### src/rtl/gram_dfii_wb_responder.sv
// Wishbone-to-DFI software control port: register window driving phase-0 DFI.
// Optional read-data capture path enabled by defining GRAM_DFII_RDDATA_EN.
module gram_dfii_wb_responder #(
  parameter logic [29:0] BASE = 30'h2400
) (
  input  logic        clk,
  input  logic        rst_n,
  input  logic [29:0] wb_adr,
  input  logic [31:0] wb_dat_w,
  output logic [31:0] wb_dat_r,
  input  logic [3:0]  wb_sel,
  input  logic        wb_cyc,
  input  logic        wb_stb,
  input  logic        wb_we,
  output logic        wb_ack,
  output logic [13:0] dfi_address,
  output logic [2:0]  dfi_bank,
  output logic        dfi_cs_n,
  output logic        dfi_we_n,
  output logic        dfi_cas_n,
  output logic        dfi_ras_n,
  output logic        dfi_cke,
  output logic        dfi_odt,
  output logic        dfi_reset_n,
  output logic        hw_sel
`ifdef GRAM_DFII_RDDATA_EN
  ,
  input  logic [31:0] dfi_rddata,
  input  logic        dfi_rddata_valid,
  output logic        dfi_rddata_en,
  output logic        dfi_wrdata_en
`endif
);

  typedef enum logic {
    IDLE,
    ACK
  } state_t;

  state_t      state_q;
  state_t      state_d;
  logic        hit;
  logic [2:0]  off;
  logic        commit;
  logic        wr;
  logic        issue_go;
  logic        pend;
  logic [31:0] rd_val;
  logic [3:0]  ctrl;
  logic [5:0]  cmd;
  logic [13:0] addr;
  logic [2:0]  bank;
  logic [31:0] rdd;
  logic        unused_bits;

  assign unused_bits = ^{wb_dat_w[31:14], wb_sel[3:2]};

  assign hit    = wb_cyc & wb_stb & (wb_adr[29:3] == BASE[29:3]);
  assign off    = wb_adr[2:0];
  assign commit = (state_q == IDLE) & hit;
  assign wr     = commit & wb_we;
  assign wb_ack = (state_q == ACK);

  assign issue_go = wr & (off == 3'd2)
                  & wb_sel[0] & wb_dat_w[0];

  always_comb begin
    state_d = state_q;
    unique case (state_q)
      IDLE: if (hit) state_d = ACK;
      ACK:  state_d = IDLE;
    endcase
  end

`ifdef GRAM_DFII_RDDATA_EN
  always_ff @(posedge clk or negedge rst_n) begin
    if (!rst_n) begin
      rdd <= '0;
    end else if (dfi_rddata_valid) begin
      rdd <= dfi_rddata;
    end
  end
`else
  assign rdd = '0;
`endif

  always_comb begin
    rd_val = '0;
    unique case (1'b1)
      off == 3'd0: rd_val = {28'd0, ctrl};
      off == 3'd1: rd_val = {26'd0, cmd};
      off == 3'd3: rd_val = {18'd0, addr};
      off == 3'd4: rd_val = {29'd0, bank};
      off == 3'd6: rd_val = rdd;
      default:     rd_val = '0;
    endcase
  end

  always_ff @(posedge clk or negedge rst_n) begin
    if (!rst_n) begin
      state_q  <= IDLE;
      wb_dat_r <= '0;
    end else begin
      state_q  <= state_d;
      wb_dat_r <= commit ? rd_val : '0;
    end
  end

  always_ff @(posedge clk or negedge rst_n) begin
    if (!rst_n) begin
      ctrl <= '0;
      cmd  <= '0;
      addr <= '0;
      bank <= '0;
    end else if (wr) begin
      if (off == 3'd0 && wb_sel[0])
        ctrl <= wb_dat_w[3:0];
      if (off == 3'd1 && wb_sel[0])
        cmd <= wb_dat_w[5:0];
      if (off == 3'd3 && wb_sel[0])
        addr[7:0] <= wb_dat_w[7:0];
      if (off == 3'd3 && wb_sel[1])
        addr[13:8] <= wb_dat_w[13:8];
      if (off == 3'd4 && wb_sel[0])
        bank <= wb_dat_w[2:0];
    end
  end

  // pend marks the ACK cycle; the command fires on the following cycle
  always_ff @(posedge clk or negedge rst_n) begin
    if (!rst_n) begin
      pend      <= 1'b0;
      dfi_cs_n  <= 1'b1;
      dfi_we_n  <= 1'b1;
      dfi_cas_n <= 1'b1;
      dfi_ras_n <= 1'b1;
    end else begin
      pend      <= issue_go;
      dfi_cs_n  <= ~(pend & cmd[0]);
      dfi_we_n  <= ~(pend & cmd[1]);
      dfi_cas_n <= ~(pend & cmd[2]);
      dfi_ras_n <= ~(pend & cmd[3]);
    end
  end

`ifdef GRAM_DFII_RDDATA_EN
  always_ff @(posedge clk or negedge rst_n) begin
    if (!rst_n) begin
      dfi_rddata_en <= 1'b0;
      dfi_wrdata_en <= 1'b0;
    end else begin
      dfi_rddata_en <= pend & cmd[5];
      dfi_wrdata_en <= pend & cmd[4];
    end
  end
`endif

  assign dfi_address = addr;
  assign dfi_bank    = bank;
  assign hw_sel      = ctrl[0];
  assign dfi_cke     = ctrl[1];
  assign dfi_odt     = ctrl[2];
  assign dfi_reset_n = ctrl[3];

endmodule

### config.mk
export PLATFORM = ihp-sg13g2
export DESIGN_NAME = gram_dfii_wb_responder
export DESIGN_NICKNAME = d
export VERILOG_FILES = /design/src/rtl/gram_dfii_wb_responder.sv
export SDC_FILE = /design/constraint.sdc
export NUM_CORES = 1
export LEC_CHECK = 0
export BUFFER_PORTS_ARGS = -buffer_cell sg13g2_buf_2
export CAP_MARGIN = 10
export CORE_ASPECT_RATIO = 0.6
export CORE_UTILIZATION = 40
export CTS_BUF_LIST = sg13g2_buf_4 sg13g2_buf_8
export DETAILED_ROUTE_END_ITERATION = 16
export GPL_TIMING_DRIVEN = 0
export MAX_ROUTING_LAYER = Metal4
export PLACE_DENSITY = 0.81
export SYNTH_ARGS = -nofsm -noshare
export SYNTH_HDL_FRONTEND = slang
export SYNTH_SLANG_ARGS = --single-unit
export TNS_END_PERCENT = 10
### constraint.sdc
create_clock -name clk -period 1.11 [get_ports clk]
set_input_delay 0 -clock clk [delete_from_list [all_inputs] [get_ports clk]]
set_output_delay 0 -clock clk [all_outputs]
set_load 0.02 [all_outputs]
Word level (Yosys, flattened, before mapping)
Index checks and enable logic that the tools add are counted.
{ "op_classes": {"eq_ne": 5, "reduce_logical": 11, "n_mux": 4, "n_bitwise": 16} }
{ "ops": {"columns": ["operator", "count"], "rows": [
  ["$pmux W14 S4", 1],
  ["$mux W32", 1],
  ["$eq A27 B11 Y1 const B", 1],
  ["$and A1 B1 Y1", 11],
  ["$reduce_and A2 Y1", 5],
  ["$eq A3 B2 Y1 const B", 2],
  ["$logic_and A1 B1 Y1", 5],
  ["$not A1 Y1", 5],
  ["$eq A3 B1 Y1 const B", 1],
  ["$eq A3 B3 Y1 const B", 1],
  ["$logic_not A3 Y1", 1],
  ["$pmux W1 S2", 1],
  ["$mux W1", 1]
]} }
{ "totals": {"elab_cells": 48, "ff_bits": 65, "out_inout_bits": 58, "inputBits": 71} }

Depth between registers and ports, before layout
Gate-level depths: netlist of run 1.
{ "logic_depth": {"word_depth": 7, "ltp_mapped": 6, "mapped_depth_nobuf": 4} }

Worst setup path after synthesis of run 1
No wires, ideal clock.
{ "synth_timing": {"path_kind": "register -> register", "startpoint": "reg state_q (netlist: wb_ack)", "endpoint": "reg addr[0] (netlist: dfi_address[0])", "required_time_ns": 0.988, "n_path_buf": 1, "arrival_time_ns": 1.100, "path_stages_with_launch": 6, "slack_ns": -0.112, "period_less_slack_ns": 1.222, "setup_ns": 0.122, "path_cell_list": "dfrbpq_1 nor2_1 nand4_1 buf_2 nor4_2 mux2_1"} }
{ "synth_between": {"elab_chain_len": 4} }
{ "synth_rtl": {"columns": ["element", "line_no", "text"], "rows": [
  ["start, declared", "40", "state_t state_q;"],
  ["start signal, assigned", "104", "state_q <= state_d;"],
  ["$not A1 Y1", null, null],
  ["$and A1 B1 Y1", "60", "assign commit = (state_q == IDLE) & hit;"],
  ["$and A1 B1 Y1", "61", "assign wr = commit & wb_we;"],
  ["$reduce_and A2 Y1 (no source line)", null, null],
  ["end signal, assigned", "121", "addr[7:0] <= wb_dat_w[7:0];"],
  ["end, declared", "51", "logic [13:0] addr;"]
]} }
Every way passes these cells.
A chain may end at the register's enable or synchronous reset.

Worst setup path after layout of run 1
{ "layout_timing": {"startpoint": "reg state_q (netlist: wb_ack)", "endpoint": "reg wb_dat_r[7]"} }
{ "layout_between": {"elab_chain_len": 3} }
{ "layout_rtl": {"columns": ["element", "line_no", "text"], "rows": [
  ["$not A1 Y1", null, null],
  ["$and A1 B1 Y1", "60", null],
  ["$mux W32", "105", "wb_dat_r <= commit ? rd_val : '0;"],
  ["end signal, assigned", "105", null],
  ["end, declared", "10", "output logic [31:0] wb_dat_r,"]
]} }
Every way passes these cells.

==> results of run 1 <==
## cell type report
| cell class | instances | area (µm²) | area share |
|---|---|---|---|
| buffer | 25 | 221 | 0.0412 |
| clock buffer | 9 | 131 | 0.0243 |
| clock inverter | 7 | 38.1 | 0.00710 |
| inverter | 6 | 32.7 | 0.00609 |
| multi-input combinational | 94 | 1320 | 0.246 |
| sequential | 47 | 2300 | 0.429 |
| tie | 18 | 131 | 0.0243 |
| timing repair buffer | 116 | 1190 | 0.222 |
## worst max path at each step
stage	startpoint	endpoint	slack (ns)	cells past startpoint
finish	wb_ack$_DFF_PN0_	wb_dat_r[7]$_DFF_PN0_	0.02	5
detailed placement	wb_adr[2]	dfi_address[9]$_DFFE_PN0P_	-0.41	8
global route	wb_ack$_DFF_PN0_	wb_dat_r[13]$_DFF_PN0_	-0.11	5
floorplan	wb_ack$_DFF_PN0_	dfi_address[0]$_DFFE_PN0P_	-0.04	5
global placement	wb_adr[26]	dfi_address[4]$_DFFE_PN0P_	-0.32	6
CTS	wb_ack$_DFF_PN0_	dfi_address[11]$_DFFE_PN0P_	-0.11	5
## tightest hold or removal path: stages
cell and delay (ns):
buf_2 0.06, nand2_1 0.07, nor4_1 0.06, and2_1 0.07
## sequential cells by signal, summed over array words and instances, names as in the netlist
| register | cells |
|---|---|
| dfi_address | 14 |
| wb_dat_r | 14 |
| cmd | 6 |
| ctrl | 4 |
| dfi_bank | 3 |
| dfi_cas_n | 1 |
| dfi_cs_n | 1 |
| dfi_ras_n | 1 |
| dfi_we_n | 1 |
| pend | 1 |
| wb_ack | 1 |
## synth_stat cells
cell,n,area share
a22oi_1,4,0.011
and2_1,17,0.040
and3_1,2,0.0066
buf_1,20,0.038
buf_2,2,0.0047
buf_4,2,0.0075
buf_8,1,0.0061
dfrbpq_1,47,0.60
inv_1,6,0.0085
mux2_1,33,0.16
nand2_1,3,0.0056
nand3_1,3,0.0071
nand4_1,5,0.014
nor2_1,6,0.011
nor2b_1,3,0.0071
nor3_2,1,0.0042
nor4_1,2,0.0056
nor4_2,9,0.051
o21ai_1,3,0.0071
or4_1,3,0.011
tielo,1,0.0019
## routing by layer
layer | GRT usage | up-vias | part of all wire
Metal1 | - | 907 | -
Metal3 | 0.118 | 14 | 0.48
Metal5 | - | - | 0
Metal4 | 0 | 0 | 0.0080
Metal2 | 0.158 | 742 | 0.52
## layout by cell type (no fill, tap or decap)
master,netlist,final
buf_2,2,91
dfrbpq_1,47,46
mux2_1,33,33
buf_1,20,28
tielo,1,18
and2_1,17,17
dlygate4sd3_1,0,15
inv_1,6,13
buf_4,2,12
nor4_2,9,10
nand4_1,5,5
nor2_1,6,5
buf_8,1,4
a22oi_1,4,4
nand2_1,3,3
nand3_1,3,3
o21ai_1,3,3
or4_1,3,3
nor2b_1,3,2
and3_1,2,2
nor2_2,0,1
nor3_2,1,1
nor2b_2,0,1
nor4_1,2,1
dfrbpq_2,0,1
## cells by family after synthesis
| group | share of synthesized area |
|---|---|
| AND/OR/NAND/NOR | 0.164 |
| flip-flops | 0.597 |
| multiplexers | 0.155 |
| buffers and inverters | 0.0644 |
| AO/OA/AOI/OAI | 0.0183 |
| other | 0.00188 |
## through the flow
step / area, µm² / TNS, ns / hold WS (ns) / worst slack (ns)
3_5_place_dp: 4860 / -8.07 / 0.189 / -0.408
3_3_place_gp: 4790 / -5.47 / 0.189 / -0.323
5_1_grt: 5370 / -1.31 / 0.0523 / -0.110
4_1_cts: 5300 / -1.43 / 0.0448 / -0.108
2_1_floorplan: 3990 / -0.330 / 0.0970 / -0.0413
6_report: 5370 / 0 / 0.0544 / 0.0160
## timing repair
item / 4_1_cts / 5_1_grt
pin swaps: 6 / 3
resized for setup: 2 / 3
endpoints found under the setup margin: 35 / 29
hold buffers: 15 / 0
setup buffers: 1 / 2
hold endpoints to repair: 26 / 0
## power groups by stage
| stage | logic [W] | registers, W | clock network [W] |
|---|---|---|---|
| 3_3_place_gp | 0.000155 | 0.00231 | 0 |
| 2_1_floorplan | 0.0000657 | 0.00231 | 0 |
| 4_1_cts | 0.000201 | 0.00228 | 0.000722 |
| 5_1_grt | 0.000226 | 0.00227 | 0.000791 |
| 3_5_place_dp | 0.000168 | 0.00231 | 0 |
| 6_report | 0.000209 | 0.00228 | 0.000708 |
==> impl_metrics.csv, run 1 <==
group,metric,value,unit
worst_setup_path,endpoint_kind,"register",
synthesis,synthCells,173,
synthesis,synth_seq_area_share,0.597,
cts,cts_tree,"built",
die,rows,19,
worst_setup_path,cp-start-kind,"register",
worst_setup_path,worstSetupPathType,"register to register",
route,drt-pass1-iter-count,4,
power_and_ir_drop,swShare,0.155,
route,metal4_wirelength,72,µm
timing,fin_crit_sh,0.986,
route,metal3RoutedLength,4280,µm
die,dieArea,18000,µm²
synthesis,avgSynthCellArea,22.3,µm²
grt,grt.overflow.total,0,
route,wire_per_inst,27.9,µm
cts,clk_pin_slew,0.05,ns
min_path,hp-start,"wb_sel[0]",
grt,grt_max_degree,9,
route,wirelength,8990,µm
synthesis,synth_seq_cells,47,
power_and_ir_drop,pwr-share-seq,0.713,
die,coreArea,9070,µm²
synthesis,synth_cell_type_count,21,
cts,cts-root-buf,"buf_4",
route,drtIter0Drc,73,
timing,fin_crit,1.09,ns
min_path,whs_path_depth,4,
cells_and_area,stdcell_count,322,
die,tap_cells,0,
cells_and_area,fillers,457,
grt,grt_pass1_wl,13200,µm
worst_setup_path,worstPathRequired,1.22,ns
worst_setup_path,cp_top_family,"simple AND/OR/NAND/NOR gates",
job,maxCapViolations,0,
die,die_h,111,µm
die,dieWidth,162,µm
cts,cts_buffers,9,
cells_and_area,antenna_cells,0,
die,start_util,0.426,
power_and_ir_drop,intPower,0.00270,W
timing,drv_slew,0,
worst_setup_path,crit_chain,"nor2_2, nand4_1, buf_4, nor4_2, and2_1",
synthesis,ys_warn_count,1,
timing,hold_viol,0,
route,viasPerCell,5.16,
worst_setup_path,r2r-end,"wb_dat_r[7]$_DFF_PN0_",
cells_and_area,drive_above_1_share,0.376,
cells_and_area,syn_to_final_growth,39.1,%
timing,slew_headroom,0.851,
worst_setup_path,rr_startpoint,"wb_ack$_DFF_PN0_",
power_and_ir_drop,p_comb_frac,0.065,
worst_setup_path,cp_max_fo,8,
timing,setup_violations,0,
route,drt-metal2-wl,4630,µm
cts,h-tree-depth,3,
worst_setup_path,critPathBufInv,1,
die,io_pins,129,
worst_setup_path,crit_arrival,1.21,ns
route,drcViolationCount,0,
power_and_ir_drop,p_leak,269,nW
placement,numPortBuffers,88,
timing,fin_worst_skew,0.0103,ns
min_path,whs_endpoint,"pend$_DFF_PN0_",
power_and_ir_drop,power_density,595,nW/µm²
route,final_antenna_net_count,0,
route,num_vias,1663,
cells_and_area,final_util,0.592,
power_and_ir_drop,p_clk_frac,0.222,
placement,dp_cells,288,
worst_setup_path,r2r_slack,0.02,ns
synthesis,synth_area,3860,µm²
placement,globalplace.congestion,0.737,
worst_setup_path,critPathMaxStageDelay,0.33,ns
timing,fanout_violations,0,
cts,clk_latency,0.24,ns
grt,grt_usage,0.0946,
grt,antenna_found_initial,0,
timing,worst_pin_slew,0.373,ns
worst_setup_path,crit_slowest_cell,"nor4_2",
power_and_ir_drop,total_power,0.00320,W
timing,clock.fmax,914,MHz
min_path,min_path_type,"input port to register",
power_and_ir_drop,switchingPower,0.000496,W
cells_and_area,num-nets-final,388,
worst_setup_path,rr_worst_depth,5,
placement,dp_hpwl,6870,µm
power_and_ir_drop,max-vdd-ir-drop,6380,µV
grt,grt_pass1_vias,1817,
cts,cts_sinks,47,
timing,grt_setup_unrepaired,"true",
cts,clockBufferDepth,2,
outcome,outcome,"finished, final reports clean",
No activity file was read; power rests on OpenSTA's default activity.
==> run 2, diff against run 1 <==
--- a/constraint.sdc
+++ b/constraint.sdc
@@ -3,2 +3,2 @@
 set_output_delay 0 -clock clk [all_outputs]
-set_load 0.02 [all_outputs]
+set_load 0.005 [all_outputs]
==> run 2 against run 1 <==
Effect of this change:
- clock skew is 0.0076 ns lower
- via count is 1.0% lower
- total power is 2.6% lower
==> impl_metrics.csv, run 2 (synthesis results as in run 1) <==
group,metric,value,unit
grt,antenna_found_initial,0,
worst_setup_path,cp-start-kind,"register",
worst_setup_path,worstPathRequired,1.22,ns
cts,cts-root-buf,"buf_4",
grt,grt_usage,0.0963,
worst_setup_path,worstSetupPathType,"register to register",
die,die_h,111,µm
cells_and_area,final_cell_mix,"buf_2, dfrbpq_1, mux2_1",
cells_and_area,multiInputGateArea,1320,µm²
die,rows,19,
grt,grt_pass1_wl,13600,µm
cells_and_area,num-nets-final,387,
cts,h-tree-depth,3,
timing,fin_crit_sh,0.996,
timing,setup_violations,0,
cells_and_area,antenna_cells,0,
die,io_pins,129,
cts,cts_sinks,47,
grt,grt_pass1_vias,1883,
cts,cts_buffers,9,
outcome,outcome,"finished, final reports clean",
cts,clk_pin_slew,0.04,ns
worst_setup_path,crit_arrival,1.21,ns
cts,cts_tree,"built",
grt,grt_max_degree,9,
worst_setup_path,crit_slowest_cell,"nor4_2",
timing,drv_slew,0,
worst_setup_path,cp_max_fo,8,
cells_and_area,design_area,5320,µm²
cells_and_area,regArea,2300,µm²
route,viasPerCell,5.23,
route,drtIter0Drc,72,
timing,fin_worst_skew,0.00270,ns
power_and_ir_drop,p_leak,265,nW
timing,hold_viol,0,
worst_setup_path,endpoint_kind,"register",
die,tap_cells,0,
cts,clockBufferDepth,2,
cells_and_area,drive_above_1_share,0.381,
cts,clk_latency,0.22,ns
timing,grt_setup_unrepaired,"true",
die,start_util,0.426,
timing,slew_headroom,0.846,
timing,worst_pin_slew,0.387,ns
route,wire_per_inst,28.3,µm
placement,place_area,4850,µm²
timing,whs,0.0224,ns
timing,clock.fmax,905,MHz
power_and_ir_drop,power_density,585,nW/µm²
cells_and_area,final_common_cell,"buf_2",
min_path,min_path_type,"input port to register",
route,final_antenna_net_count,0,
route,drcViolationCount,0,
route,drt-pass1-iter-count,4,
worst_setup_path,crit_chain,"nor2_2, nand4_1, buf_4, nor4_2, and2_1",
power_and_ir_drop,max-vdd-ir-drop,8030,µV
placement,dp_cells,288,
timing,fin_tns_setup,0,ns
route,wirelength,8930,µm
worst_setup_path,cp_top_family,"simple AND/OR/NAND/NOR gates",
worst_setup_path,critPathMaxStageDelay,0.34,ns
cells_and_area,syn_to_final_growth,37.8,%
timing,fin_crit,1.11,ns
die,coreArea,9070,µm²
job,maxCapViolations,0,
timing,fin_ws,0.00449,ns
cells_and_area,stdcell_count,315,
die,dieArea,18000,µm²
placement,numPortBuffers,88,
worst_setup_path,critPathBufInv,1,
placement,globalplace.congestion,0.780,
placement,dp_hpwl,7100,µm
placement,dp_slack,-0.434,ns
grt,grt.overflow.total,0,
cells_and_area,fillers,493,
timing,fanout_violations,0,
die,dieWidth,162,µm
route,num_vias,1646,
run 2: cell count changes in the layout (fill, tap and decap cells not counted):
cell	before	now
inv_1	13	7
buf_2	91	90
buf_4	12	13
dlygate4sd3_1	15	14
nor2b_1	2	3
nor2b_2	1	0
run 2: routing by layer:
metal / up-vias / routed length, µm / track usage
Metal1: 892 / - / -
Metal4: 0 / 142 / 0
Metal3: 27 / 4280 / 0.119
Metal2: 727 / 4500 / 0.162
Metal5: - / 0 / -
run 2: where the power goes:
| part | internal, W | switching [W] |
|---|---|---|
| clock network | 0.000301 | 0.000343 |
| logic | 0.000101 | 0.0000877 |
| registers | 0.00228 | 0.00000000000111 |
run 2: cell type report:
| type | count | share of cell area |
|---|---|---|
| Multi-Input combinational cell | 94 | 0.247 |
| Buffer | 25 | 0.0416 |
| Tie cell | 18 | 0.0246 |
| Clock inverter | 1 | 0.00102 |
| Clock buffer | 9 | 0.0246 |
| Inverter | 6 | 0.00614 |
| Sequential cell | 47 | 0.433 |
| Timing Repair Buffer | 115 | 0.222 |
run 2: final timing paths:
| path | start | endpoint | slack, ns | cells after the start |
|---|---|---|---|---|
| worst max-delay path | wb_ack$_DFF_PN0_ | wb_dat_r[7]$_DFF_PN0_ | 0.004 | 5 |
| worst min-delay path | wb_adr[0] | pend$_DFF_PN0_ | 0.02 | 3 |
| worst max register to register | wb_ack$_DFF_PN0_ | wb_dat_r[7]$_DFF_PN0_ | 0.004 | 5 |
| worst min register to register | dfi_address[10]$_DFFE_PN0P_ | wb_dat_r[10]$_DFF_PN0_ | 0.29 | 1 |
| max in group asynchronous | rst_n | dfi_ras_n$_DFF_PN1_ | 0.41 | 4 |
| min in group asynchronous | rst_n | wb_dat_r[7]$_DFF_PN0_ | 0.17 | 2 |
run 2: worst min-delay path: stages:
cell and delay, ns:
buf_2 0.09, nor4_1 0.06, and2_1 0.07
run 2: repair_timing:
item                                    CTS  global route
hold endpoints to repair                 23             0
setup buffers                             1             2
resized for setup                         6             1
endpoints found under the setup margin   35            28
hold buffers                             14             0
cloned                                    0             0
pin swaps                                 8             8
run 2: per-stage QoR:
| stage | util | total power (W) |
|---|---|---|
| floorplan | - | 0.00236 |
| global placement | 0.527 | 0.00245 |
| detailed placement | 0.535 | 0.00246 |
| CTS | 0.581 | 0.00313 |
| global route | 0.587 | 0.00322 |
| finish | 0.587 | 0.00311 |
